===== config.mk =====
export PLATFORM = ihp-sg13g2
export DESIGN_NAME = tdm_demux1_4
export DESIGN_NICKNAME = d
export VERILOG_FILES = /design/src/rtl/tdm_demux1_4.sv
export SDC_FILE = /design/constraint.sdc
export NUM_CORES = 1
export LEC_CHECK = 0
export BUFFER_PORTS_ARGS = -buffer_cell sg13g2_buf_2
export CAP_MARGIN = 20
export CORE_MARGIN = 22
export CORE_UTILIZATION = 25
export CTS_CLUSTER_DIAMETER = 80
export CTS_CLUSTER_SIZE = 7
export DETAILED_ROUTE_END_ITERATION = 8
export PLACE_DENSITY = 0.5
export SETUP_SLACK_MARGIN = 0.02
export SLEW_MARGIN = 20
export SYNTH_ARGS = -nofsm -noshare
export SYNTH_HDL_FRONTEND = slang
export SYNTH_SLANG_ARGS = --single-unit

===== constraint.sdc =====
create_clock -name clk -period 1.1 [get_ports clk]
set_input_delay 0 -clock clk [delete_from_list [all_inputs] [get_ports clk]]
set_output_delay 0 -clock clk [all_outputs]
set_load 0.03 [all_outputs]

===== src/rtl/tdm_demux1_4.sv =====
// Receive-side 1:4 TDM deframer.
// Tracks the slot index of a 1-bit serial stream and collects one bit per slot.
// The four held outputs Y update together, and only when a full frame is complete.
module tdm_demux1_4 #(
    parameter bit          REQUIRE_SYNC = 1'b1,
    parameter int unsigned TIMEOUT      = 255,
    parameter int unsigned CNT_W        = 8
) (
    input  logic             clk,
    input  logic             rst_n,
    input  logic             din,
    input  logic             din_valid,
    input  logic             frame_sync,
    output logic [3:0]       Y,
    output logic [1:0]       slot,
    output logic             locked,
    output logic             frame_done,
    output logic             sync_err,
    output logic [CNT_W-1:0] frame_cnt
);

    localparam int unsigned TMR_W    = (TIMEOUT > 1) ? $clog2(TIMEOUT + 1) : 1;
    localparam int unsigned TMR_LAST = (TIMEOUT > 0) ? TIMEOUT - 1 : 0;

    typedef enum logic {
        UNLOCKED = 1'b0,
        LOCKED   = 1'b1
    } state_t;

    state_t             state;
    state_t             state_nxt;
    logic [2:0]         shadow;
    logic [2:0]         shadow_nxt;
    logic [TMR_W-1:0]   timer;
    logic [TMR_W-1:0]   timer_nxt;
    logic [3:0]         y_nxt;
    logic [1:0]         slot_nxt;
    logic               done_nxt;
    logic               err_nxt;
    logic [CNT_W-1:0]   cnt_nxt;

    // State and output registers; reset clears any partial frame.
    always_ff @(posedge clk or negedge rst_n) begin
        if (!rst_n) begin
            state      <= UNLOCKED;
            shadow     <= 3'b000;
            timer      <= '0;
            Y          <= 4'b0000;
            slot       <= 2'd0;
            locked     <= 1'b0;
            frame_done <= 1'b0;
            sync_err   <= 1'b0;
            frame_cnt  <= '0;
        end else begin
            state      <= state_nxt;
            shadow     <= shadow_nxt;
            timer      <= timer_nxt;
            Y          <= y_nxt;
            slot       <= slot_nxt;
            locked     <= (state_nxt == LOCKED);
            frame_done <= done_nxt;
            sync_err   <= err_nxt;
            frame_cnt  <= cnt_nxt;
        end
    end

    // Next-state: lock acquisition, slot tracking, frame completion and timeout.
    always_comb begin
        state_nxt  = state;
        shadow_nxt = shadow;
        timer_nxt  = timer;
        y_nxt      = Y;
        slot_nxt   = slot;
        done_nxt   = 1'b0;
        err_nxt    = 1'b0;
        cnt_nxt    = frame_cnt;

        case (state)
            UNLOCKED: begin
                timer_nxt = '0;
                if (din_valid && frame_sync) begin
                    shadow_nxt[0] = din;
                    slot_nxt      = 2'd1;
                    state_nxt     = LOCKED;
                end
            end

            LOCKED: begin
                if (din_valid) begin
                    timer_nxt = '0;
                    if (frame_sync && (slot != 2'd0)) begin
                        // Sync arrived early: drop the partial frame and restart at slot 1.
                        err_nxt       = 1'b1;
                        shadow_nxt[0] = din;
                        slot_nxt      = 2'd1;
                    end else if ((slot == 2'd0) && !frame_sync && REQUIRE_SYNC) begin
                        // Missing sync on a frame boundary means alignment is lost.
                        err_nxt   = 1'b1;
                        state_nxt = UNLOCKED;
                        slot_nxt  = 2'd0;
                    end else if (slot != 2'd3) begin
                        shadow_nxt[slot] = din;
                        slot_nxt         = slot + 2'd1;
                    end else begin
                        y_nxt    = {din, shadow};
                        done_nxt = 1'b1;
                        cnt_nxt  = frame_cnt + CNT_W'(1);
                        slot_nxt = 2'd0;
                    end
                end else if (slot == 2'd0) begin
                    timer_nxt = '0;
                end else if (TIMEOUT != 0) begin
                    // Mid-frame stall watchdog.
                    if (timer == TMR_W'(TMR_LAST)) begin
                        err_nxt   = 1'b1;
                        state_nxt = UNLOCKED;
                        slot_nxt  = 2'd0;
                        timer_nxt = '0;
                    end else begin
                        timer_nxt = timer + TMR_W'(1);
                    end
                end
            end

            default: begin
                state_nxt = UNLOCKED;
            end
        endcase
    end

endmodule

==> reports/metrics.csv, run 1 <==
stage;metric;value;unit
global_route;antenna_found_initial;0;
job;maxCapViolations;0;
critical_path;crit_fanout;5;
critical_path;path_buf_inv;2;
critical_path;critPathCaptureType;flip-flop;
drt;viasPerCell;6.01;
die;num_tap_cells;0;
critical_path;crit_path_cell_trace;dlygate4sd3_1 > buf_2 > nand3_1 > nor2_2 > and4_1 > xor2_1;
synth;ys_seq_area_share;56.3;%
timing;setup_viol;0;
clock_network;root_buffer;buf_4;
critical_path;crit_type;in -> reg;
drt;wl_metal3;1.70;mm
timing;max_freq;971;MHz
drt;wl_metal2;2.27;mm
synth;yosysWarnings;1;
synth;yosysMostFrequentCell;dfrbpq_1;
clock_network;cts_buffers;5;
synth;synthFlopType;dfrbpq_1;
timing;skew;0.00439;ns
global_route;grt.overflow.total;0;
die;dieArea;0.0204;mm^2
drt;drc_errors;0;
timing;rsz0062_at_grt;true;
critical_path;slowest_delay;0.35;ns
die;row_count;25;
die;die_w;143;um
global_route;grt_pass1_vias;974;
clock_network;ctsHtreeMaxLevel;2;
hold_path;hold_class;in -> reg;
synth;synth_area_leader_cell;dfrbpq_1;
critical_path;cp_slowest_cell;dlygate4sd3_1;
synth;synth_fp_nets;133;
drt;route.metal4.wl;30;um
synth;synth_common_cells;28 x dfrbpq_1, 12 x a21oi_1, 10 x nand2_1;
timing;worst_pin_slew;0.226;ns
synth;synth_cell_type_count;27;
timing;hold_violations;0;
placed_design;dp_hpwl;3.11;mm
timing;relSlewSlack;91.0;%
drt;dr_total_vias;1009;
power;p_leak;414;nW
timing;period_needed;1.03;ns
placed_design;port_buffers;21;
critical_path;crit_arrival;1.10;ns
die;start_util;26.2;%
final_layout;final_util;30.0;%
timing;finalCritPeriodShare;93.6;%
clock_network;cts_tree;built;
clock_network;cts_sinks;28;
final_layout;area_growth;14.4;%
critical_path;crit_required;1.17;ns
timing;tns;0;ns
synth;avgSynthCellArea;19.0;um^2
synth;synth_area;0.00243;mm^2
drt;wl;4.00;mm
synth;ys_seq_elements;28;
die;io_pins;22;
drt;drtAntennaViolNets;0;
synth;synth_top_area_share;56.3;%
clock_network;clk_latency;0.20;ns
final_layout;drive_gt1_share;19.6;%
global_route;grt_max_degree;9;
placed_design;finalWeightedCongestion;0.465;
timing;drv_slew;0;
die;die_h;143;um
final_layout;nets;173;
final_layout;antenna_cells;0;
global_route;grt_use_total;2.75;%
synth;synthTopCellsByArea;dfrbpq_1 56%, mux2_1 5.2%, a21oi_1 4.5%, nand2_1 3.0%, xor2_1 3.0%;
critical_path;crit_family;simple AND/OR/NAND/NOR gates;
drt;dr.pass1.iters;4;
clock_network;clk_path_buf_depth;2;
power;power_density;968;mW/mm^2
synth;syn_inst;128;
clock_network;cts.clk_slew.worst_paths;0.05;ns
global_route;grt_pass1_wl;6.02;mm
drt;routedWlPerCell;23.8;um
die;coreArea;0.00930;mm^2
drt;drtIter0Drc;56;
power;peakVddDrop;7890;uV
critical_path;start_kind;input pin;
run_status;status;completed;
timing;drv_fanout;0;
[report_power, final]
part           total (W)  switching, W  internal, W
Combinational   0.000544      0.000324     0.000220
Sequential       0.00175     0.0000986      0.00165
Clock           0.000400      0.000211     0.000189
Total            0.00270      0.000634      0.00206
[placed cells by master (no fill, tap or decap), types with 2 or more instances in the layout]
cell type	count
a22oi_1	2
nand2b_1	3
mux2_1	7
inv_1	6
nor2_1	5
nand3_1	7
nand3b_1	2
buf_2	23
a21o_1	3
dfrbpq_2	2
buf_1	17
xnor2_1	4
and2_1	2
a21oi_1	12
nand4_1	2
dfrbpq_1	26
nand2_1	10
nor4_1	2
buf_4	5
and3_1	3
nor3_1	5
xor2_1	5
o21ai_1	7
or2_1	2
and4_1	2
[final cells by class]
class / count / area (um^2)
Clock buffer: 7 / 87.1
Fill cell: 635 / 6510
Inverter: 6 / 32.7
Multi-Input combinational cell: 88 / 956
Sequential cell: 28 / 1380
Timing Repair Buffer: 39 / 334
[routing by layer]
layer	part of all wire [%]	global-route usage, %	up-vias
Metal2	57	7.26	449
Metal5	0	0	-
Metal4	0.75	0	0
Metal1	-	-	550
Metal3	42	4.13	10
[per-stage QoR]
stage	worst slack (ns)	std cells	hold slack [ns]	total power (W)	instance area (um^2)
finish	0.0703	168	0.0198	0.00270	2790
global placement	0.0384	157	0.211	0.00233	2660
global route	0.0169	168	0.00336	0.00282	2790
floorplan	0.0138	128	0.0970	0.00214	2440
detailed placement	0.0573	157	0.206	0.00233	2660
CTS	0.0351	165	0.0124	0.00273	2760
[repair_timing]
action | 4_1_cts | 5_1_grt
gates resized for setup | 0 | 1
hold endpoints to repair | 1 | 0
endpoints found under the setup margin | 0 | 6
hold buffers | 1 | 0
setup buffers | 0 | 3
[worst register-to-register path, delay by kind of cell (launching register included)]
kind | cells | stage delay (ns)
and+or+nand+nor | 2 | 0.34
buffers and inverters | 1 | 0.14
AOI/OAI and AO/OA | 2 | 0.18
DFF | 1 | 0.24
[worst paths after layout]
check                        startpoint            to  slack [ns]  cells after the start
max                           din_valid  frame_cnt[4]        0.07                      6
min                                 din     shadow[1]        0.02                      2
max reg2reg                    timer[4]         state        0.09                      5
min reg2reg                frame_cnt[7]  frame_cnt[7]        0.28                      1
max in group asynchronous         rst_n  frame_cnt[4]        0.76                      2
min in group asynchronous         rst_n      timer[6]        0.04                      1
[kinds of logic after synthesis]
| kind of cell | share of synthesized area (%) |
|---|---|
| compound gates | 9.54 |
| buf+inv | 4.40 |
| mux | 5.22 |
| flops | 56.3 |
| xor+xnor | 5.37 |
| simple gates | 19.2 |
[flip-flops by register name, indices dropped and copies added (netlist names)]
signal	count
shadow	3
sync_err	1
timer	8
frame_cnt	8
state	1
Y	4
frame_done	1
slot	2
No activity file was read; power rests on OpenSTA's default activity.
==> run 2, diff against run 1 <==
--- a/config.mk
+++ b/config.mk
@@ -9,10 +9,11 @@
 export CAP_MARGIN = 20
 export CORE_MARGIN = 22
 export CORE_UTILIZATION = 25
+export CTS_BUF_LIST = sg13g2_buf_8
 export CTS_CLUSTER_DIAMETER = 80
 export CTS_CLUSTER_SIZE = 7
 export DETAILED_ROUTE_END_ITERATION = 8
-export PLACE_DENSITY = 0.5
+export PLACE_DENSITY = 0.51
 export SETUP_SLACK_MARGIN = 0.02
 export SLEW_MARGIN = 20
 export SYNTH_ARGS = -nofsm -noshare
==> constraint.sdc (replaced) <==
create_clock -name clk -period 0.9 [get_ports clk]
set_input_delay 0 -clock clk [delete_from_list [all_inputs] [get_ports clk]]
set_output_delay 0 -clock clk [all_outputs]
set_load 0.03 [all_outputs]
==> run 2 against run 1 <==
  * Largest power group unchanged
  * Clock skew is 0.0034 ns lower
  * Global-route usage is 0.20 points higher
  * The run now ends with negative setup slack unresolved
  * Core utilization is 3.0 points higher
  * Clock power is 79% higher
  * Routed wire length is 11% higher
==> reports/metrics.csv, run 2 (synthesis results as in run 1) <==
stage;metric;value;unit
run_status;status;finished with violations;
run_status;failed_checks;negative setup slack;
hold_path;hold_class;in -> reg;
clock_network;cts_sinks;28;
global_route;antenna_found_initial;0;
global_route;grt_use_total;2.95;%
die;dieArea;0.0204;mm^2
die;num_tap_cells;0;
global_route;grt_pass1_wl;6.55;mm
die;io_pins;22;
clock_network;cts_tree;built;
critical_path;crit_fanout;6;
drt;wl;4.45;mm
drt;route.metal4.wl;68;um
final_layout;num-fill-cells;610;
timing;drv_slew;0;
final_layout;reg_top3;frame_cnt (8), timer (8), Y (4);
clock_network;ctsHtreeMaxLevel;2;
clock_network;clk_path_buf_depth;2;
timing;relSlewSlack;91.7;%
timing;max_freq;1070;MHz
global_route;grt_pass1_vias;1071;
drt;drc_errors;0;
timing;drv_fanout;0;
drt;viasPerCell;5.90;
job;maxCapViolations;0;
drt;wl_metal2;2.58;mm
placed_design;post-place-ws;-0.0127;ns
drt;wl_metal3;1.80;mm
hold_path;min_path_cells;3;
timing;rsz0062_at_grt;true;
die;start_util;26.2;%
power;peakVddDrop;10200;uV
die;coreArea;0.00930;mm^2
timing;setup_viol;5;
timing;worst_pin_slew;0.209;ns
global_route;grt.overflow.total;0;
timing;timing.hold.ws;0.0676;ns
timing;period_needed;0.937;ns
critical_path;crit_type;reg -> reg;
power;power_density;1210;mW/mm^2
die;die_h;143;um
drt;drtAntennaViolNets;0;
drt;routedWlPerCell;23.8;um
drt;dr_total_vias;1104;
critical_path;crit_arrival;0.95;ns
timing;fin_ws;-0.0366;ns
drt;drtIter0Drc;43;
clock_network;cts.clk_slew.worst_paths;0.03;ns
power;clkPwrFrac;19.3;%
final_layout;drive_gt1_share;26.2;%
clock_network;cts_buffers;5;
placed_design;dp_hpwl;3.40;mm
final_layout;area_growth;25.7;%
die;row_count;25;
power;p_leak;404;nW
critical_path;r2r_cells;7;
clock_network;root_buffer;buf_8;
timing;skew;0.000972;ns
critical_path;critPathCaptureType;flip-flop;
drt;dr.pass1.iters;4;
timing;hold_violations;0;
final_layout;nets;191;
power;cell_internal_pwr;0.00282;W
final_layout;layout_commonest_cell;buf_2;
die;die_w;143;um
final_layout;antenna_cells;0;
final_layout;layout_common_cells;27 x buf_2, 26 x buf_1, 25 x dfrbpq_1;
placed_design;port_buffers;21;
global_route;grt_max_degree;9;
timing;finalCritPeriodShare;104;%
power;p_switching;0.000870;W
placed_design;finalWeightedCongestion;0.478;
power;combinationalPowerShare;23.4;%
power;seqPwrFrac;57.3;%
clock_network;clk_latency;0.14;ns
power;swShare;23.6;%
critical_path;start_kind;flip-flop;
critical_path;crit_required;0.92;ns
[run 2: critical path, cell delays in order (launching register included)]
cell      delay, ns
dfrbpq_2       0.18
buf_1          0.08
buf_8          0.08
or2_1          0.12
buf_2          0.09
buf_1          0.07
a21o_1         0.11
a22oi_1        0.07
[run 2: layer usage]
layer	global-route usage (%)	part of all wire (%)
Metal2	7.82	58
Metal3	4.41	40
Metal4	0	1.5
Metal5	0	0
[run 2: final timing paths]
kind,startpoint,endpoint,slack (ns)
setup / recovery,slot[1],state,-0.04
hold reg to reg,frame_cnt[7],frame_cnt[7],0.28
max in group asynchronous,rst_n,frame_cnt[6],0.52
min in group asynchronous,rst_n,state,0.11
setup reg to reg,slot[1],state,-0.04
hold / removal,din_valid,sync_err,0.07
[run 2: timing repair]
item | 4_1_cts | 5_1_grt
setup buffers | 3 | 5
endpoints found under the setup margin | 14 | 23
hold buffers | 0 | 0
pin swaps | 6 | 5
endpoints found under the hold margin | 0 | 0
gates resized for setup | 3 | 8
[run 2: layout make-up]
cell class	instances	area [um^2]	share of cell area [%]
timing repair buffer	57	510	16.7
clock buffer	5	118	3.85
sequential	28	1380	45.0
inverter	6	32.7	1.07
clock inverter	3	16.3	0.533
multi-input combinational	88	1010	32.9
[run 2: power by group through the flow]
stage          combinational [W]  sequential, W  clock, W
5_1_grt                 0.000930        0.00214  0.000770
2_1_floorplan           0.000336        0.00231         0
4_1_cts                 0.000806        0.00212  0.000739
3_3_place_gp            0.000773        0.00212         0
3_5_place_dp            0.000786        0.00213         0
6_report                0.000864        0.00212  0.000715
[run 2: per-stage QoR]
step                cell area (um^2)  utilization [%]  total power, W  TNS (ns)  cells
floorplan                       2470                -         0.00265     -1.38    128
global placement                2820             30.3         0.00290         0    171
detailed placement              2820             30.3         0.00292   -0.0276    171
CTS                             2980             32.0         0.00366         0    182
global route                    3060             32.9         0.00384    -0.951    187
finish                          3060             32.9         0.00369   -0.0866    187
==> run 3, diff against run 2 <==
==> constraint.sdc (replaced) <==
create_clock -name clk -period 0.8 [get_ports clk]
set_input_delay 0 -clock clk [delete_from_list [all_inputs] [get_ports clk]]
set_output_delay 0 -clock clk [all_outputs]
set_load 0.03 [all_outputs]
==> run 3 against run 2 <==
  * The run still ends with negative setup slack unresolved
  * Combinational power increased by 26%
  * Worst hold slack improved by 0.0084 ns
  * First-iteration DRC count increased by 26%
  * Final area increased by 7.3%
  * Die area unchanged
  * Critical endpoint is now Y[1]
  * Cell count increased by 8.0%
  * Largest power group unchanged
  * Clock-buffer cell count unchanged
  * Non-clock buffer count increased by 15
  * Largest cell class unchanged
  * Highest routed layer unchanged
  * Global-route usage increased by 0.37 points
==> reports/metrics.csv, run 3 (synthesis results as in run 1) <==
stage;metric;value;unit
final_layout;num-fill-cells;615;
power;power_density;1300;mW/mm^2
critical_path;crit_path_cell_trace;nand3_1 > buf_4 > buf_1 > nor3_2 > buf_8 > mux2_1;
power;p_leak;390;nW
timing;hold_violations;0;
run_status;failed_checks;negative setup slack;
die;die_w;143;um
placed_design;place_area;0.00297;mm^2
drt;wl;4.63;mm
die;num_tap_cells;0;
critical_path;start_kind;flip-flop;
die;dieArea;0.0204;mm^2
critical_path;reg2reg_slack;-0.11;ns
timing;drv_slew;0;
final_layout;layout_common_cells;34 x buf_2, 29 x buf_1, 22 x dfrbpq_1;
hold_path;hold_start;din;
clock_network;cts_buffers;5;
timing;skew;0.00105;ns
die;start_util;26.2;%
final_layout;multi_input_area;0.00105;mm^2
critical_path;reg2reg_from;state;
final_layout;antenna_cells;0;
run_status;status;finished with violations;
power;total_power;0.00427;W
critical_path;r2r-end;Y[1];
timing;rsz0062_at_grt;true;
drt;viasPerCell;5.62;
timing;finalCritPeriodShare;114;%
final_layout;layout_commonest_cell;buf_2;
final_layout;regArea;0.00138;mm^2
clock_network;root_buffer;buf_8;
die;die_h;143;um
die;coreArea;0.00930;mm^2
timing;setup_viol;26;
drt;routedWlPerCell;22.9;um
die;row_count;25;
clock_network;clk_path_buf_depth;2;
timing;relSlewSlack;91.1;%
critical_path;crit_arrival;0.94;ns
drt;dr.pass1.iters;4;
drt;dr_total_vias;1135;
global_route;grt_use_total;3.32;%
drt;drc_errors;0;
critical_path;path_buf_inv;3;
clock_network;clk_latency;0.14;ns
hold_path;hold_class;in -> reg;
clock_network;postCtsHoldBufs;0;
clock_network;ctsHtreeMaxLevel;2;
timing;period_needed;0.911;ns
critical_path;slowest_delay;0.18;ns
critical_path;cp_slowest_cell;dfrbpq_2;
critical_path;crit_required;0.83;ns
die;io_pins;22;
timing;drv_fanout;0;
placed_design;port_buffers;21;
job;maxCapViolations;0;
placed_design;dp_hpwl;3.57;mm
hold_path;hold_end;Y[3];
clock_network;cts_tree;built;
final_layout;reg_top3;frame_cnt (8), timer (8), Y (4);
critical_path;r2r_cells;6;
critical_path;crit_type;reg -> reg;
clock_network;cts_sinks;28;
drt;drtAntennaViolNets;0;
final_layout;design_area;0.00328;mm^2
timing;fin_ws;-0.111;ns
critical_path;critPathCaptureType;flip-flop;
drt;drtIter0Drc;54;
timing;max_freq;1100;MHz
power;peakVddDrop;13000;uV
global_route;grt_pass1_vias;1199;
placed_design;post-place-ws;-0.143;ns
global_route;grt.overflow.total;0;
final_layout;drive_gt1_share;35.6;%
hold_path;min_path_cells;2;
final_layout;area_growth;34.9;%
global_route;grt_pass1_wl;7.60;mm
global_route;grt_max_degree;9;
placed_design;finalWeightedCongestion;0.499;
critical_path;crit_fanout;6;
final_layout;nets;206;
global_route;antenna_found_initial;0;
timing;worst_pin_slew;0.223;ns
clock_network;cts.clk_slew.worst_paths;0.03;ns
critical_path;crit_family;buffers and inverters;
[run 3: repair_timing]
item,in CTS,in global routing
cloned,0,0
setup buffers,6,3
pin swaps,13,7
endpoints found under the setup margin,25,26
resized for setup,14,7
hold endpoints to repair,0,0
[run 3: cell type report]
cell class / instances / area share, %
clock buffers: 5 / 3.59
inverters: 6 / 0.994
flip-flops and latches: 28 / 42.1
repair buffers: 72 / 20.9
clock inverters: 3 / 0.497
multi-input cells: 88 / 31.9
[run 3: worst max path at each step]
stage | startpoint | endpoint | cells after the start | slack (ns)
2_1_floorplan | state | Y[0] | 4 | -0.27
3_3_place_gp | timer[5] | state | 4 | -0.08
3_5_place_dp | frame_cnt[0] | frame_cnt[7] | 4 | -0.14
4_1_cts | state | frame_cnt[7] | 5 | -0.12
5_1_grt | state | frame_cnt[7] | 5 | -0.17
6_report | state | Y[1] | 6 | -0.11
[run 3: worst register-to-register path: stages, from the launching register on]
cell	delay (ns)
dfrbpq_2	0.18
nand3_1	0.08
buf_4	0.10
buf_1	0.07
nor3_2	0.09
buf_8	0.11
mux2_1	0.15
[run 3: stage by stage]
stage,util (%),TNS (ns),std cells,hold slack (ns)
floorplan,-,-3.25,128,0.0970
global placement,32.0,-0.965,185,0.225
detailed placement,32.0,-1.21,185,0.225
CTS,34.9,-1.48,199,0.0700
global route,35.3,-3.21,202,0.0786
finish,35.3,-1.87,202,0.0760
[run 3: per-layer routing]
layer   global-route usage [%]  up-vias  routed length, um
Metal5                       0        -                  0
Metal4                       0        0                 21
Metal3                    4.82        7               1940
Metal2                    8.99      510               2670
Metal1                       -      618                  -
[run 3: where the power goes]
part | internal (W) | switching, W
combinational | 0.000510 | 0.000581
clock | 0.000473 | 0.000330
sequential | 0.00229 | 0.0000935
total | 0.00327 | 0.00100
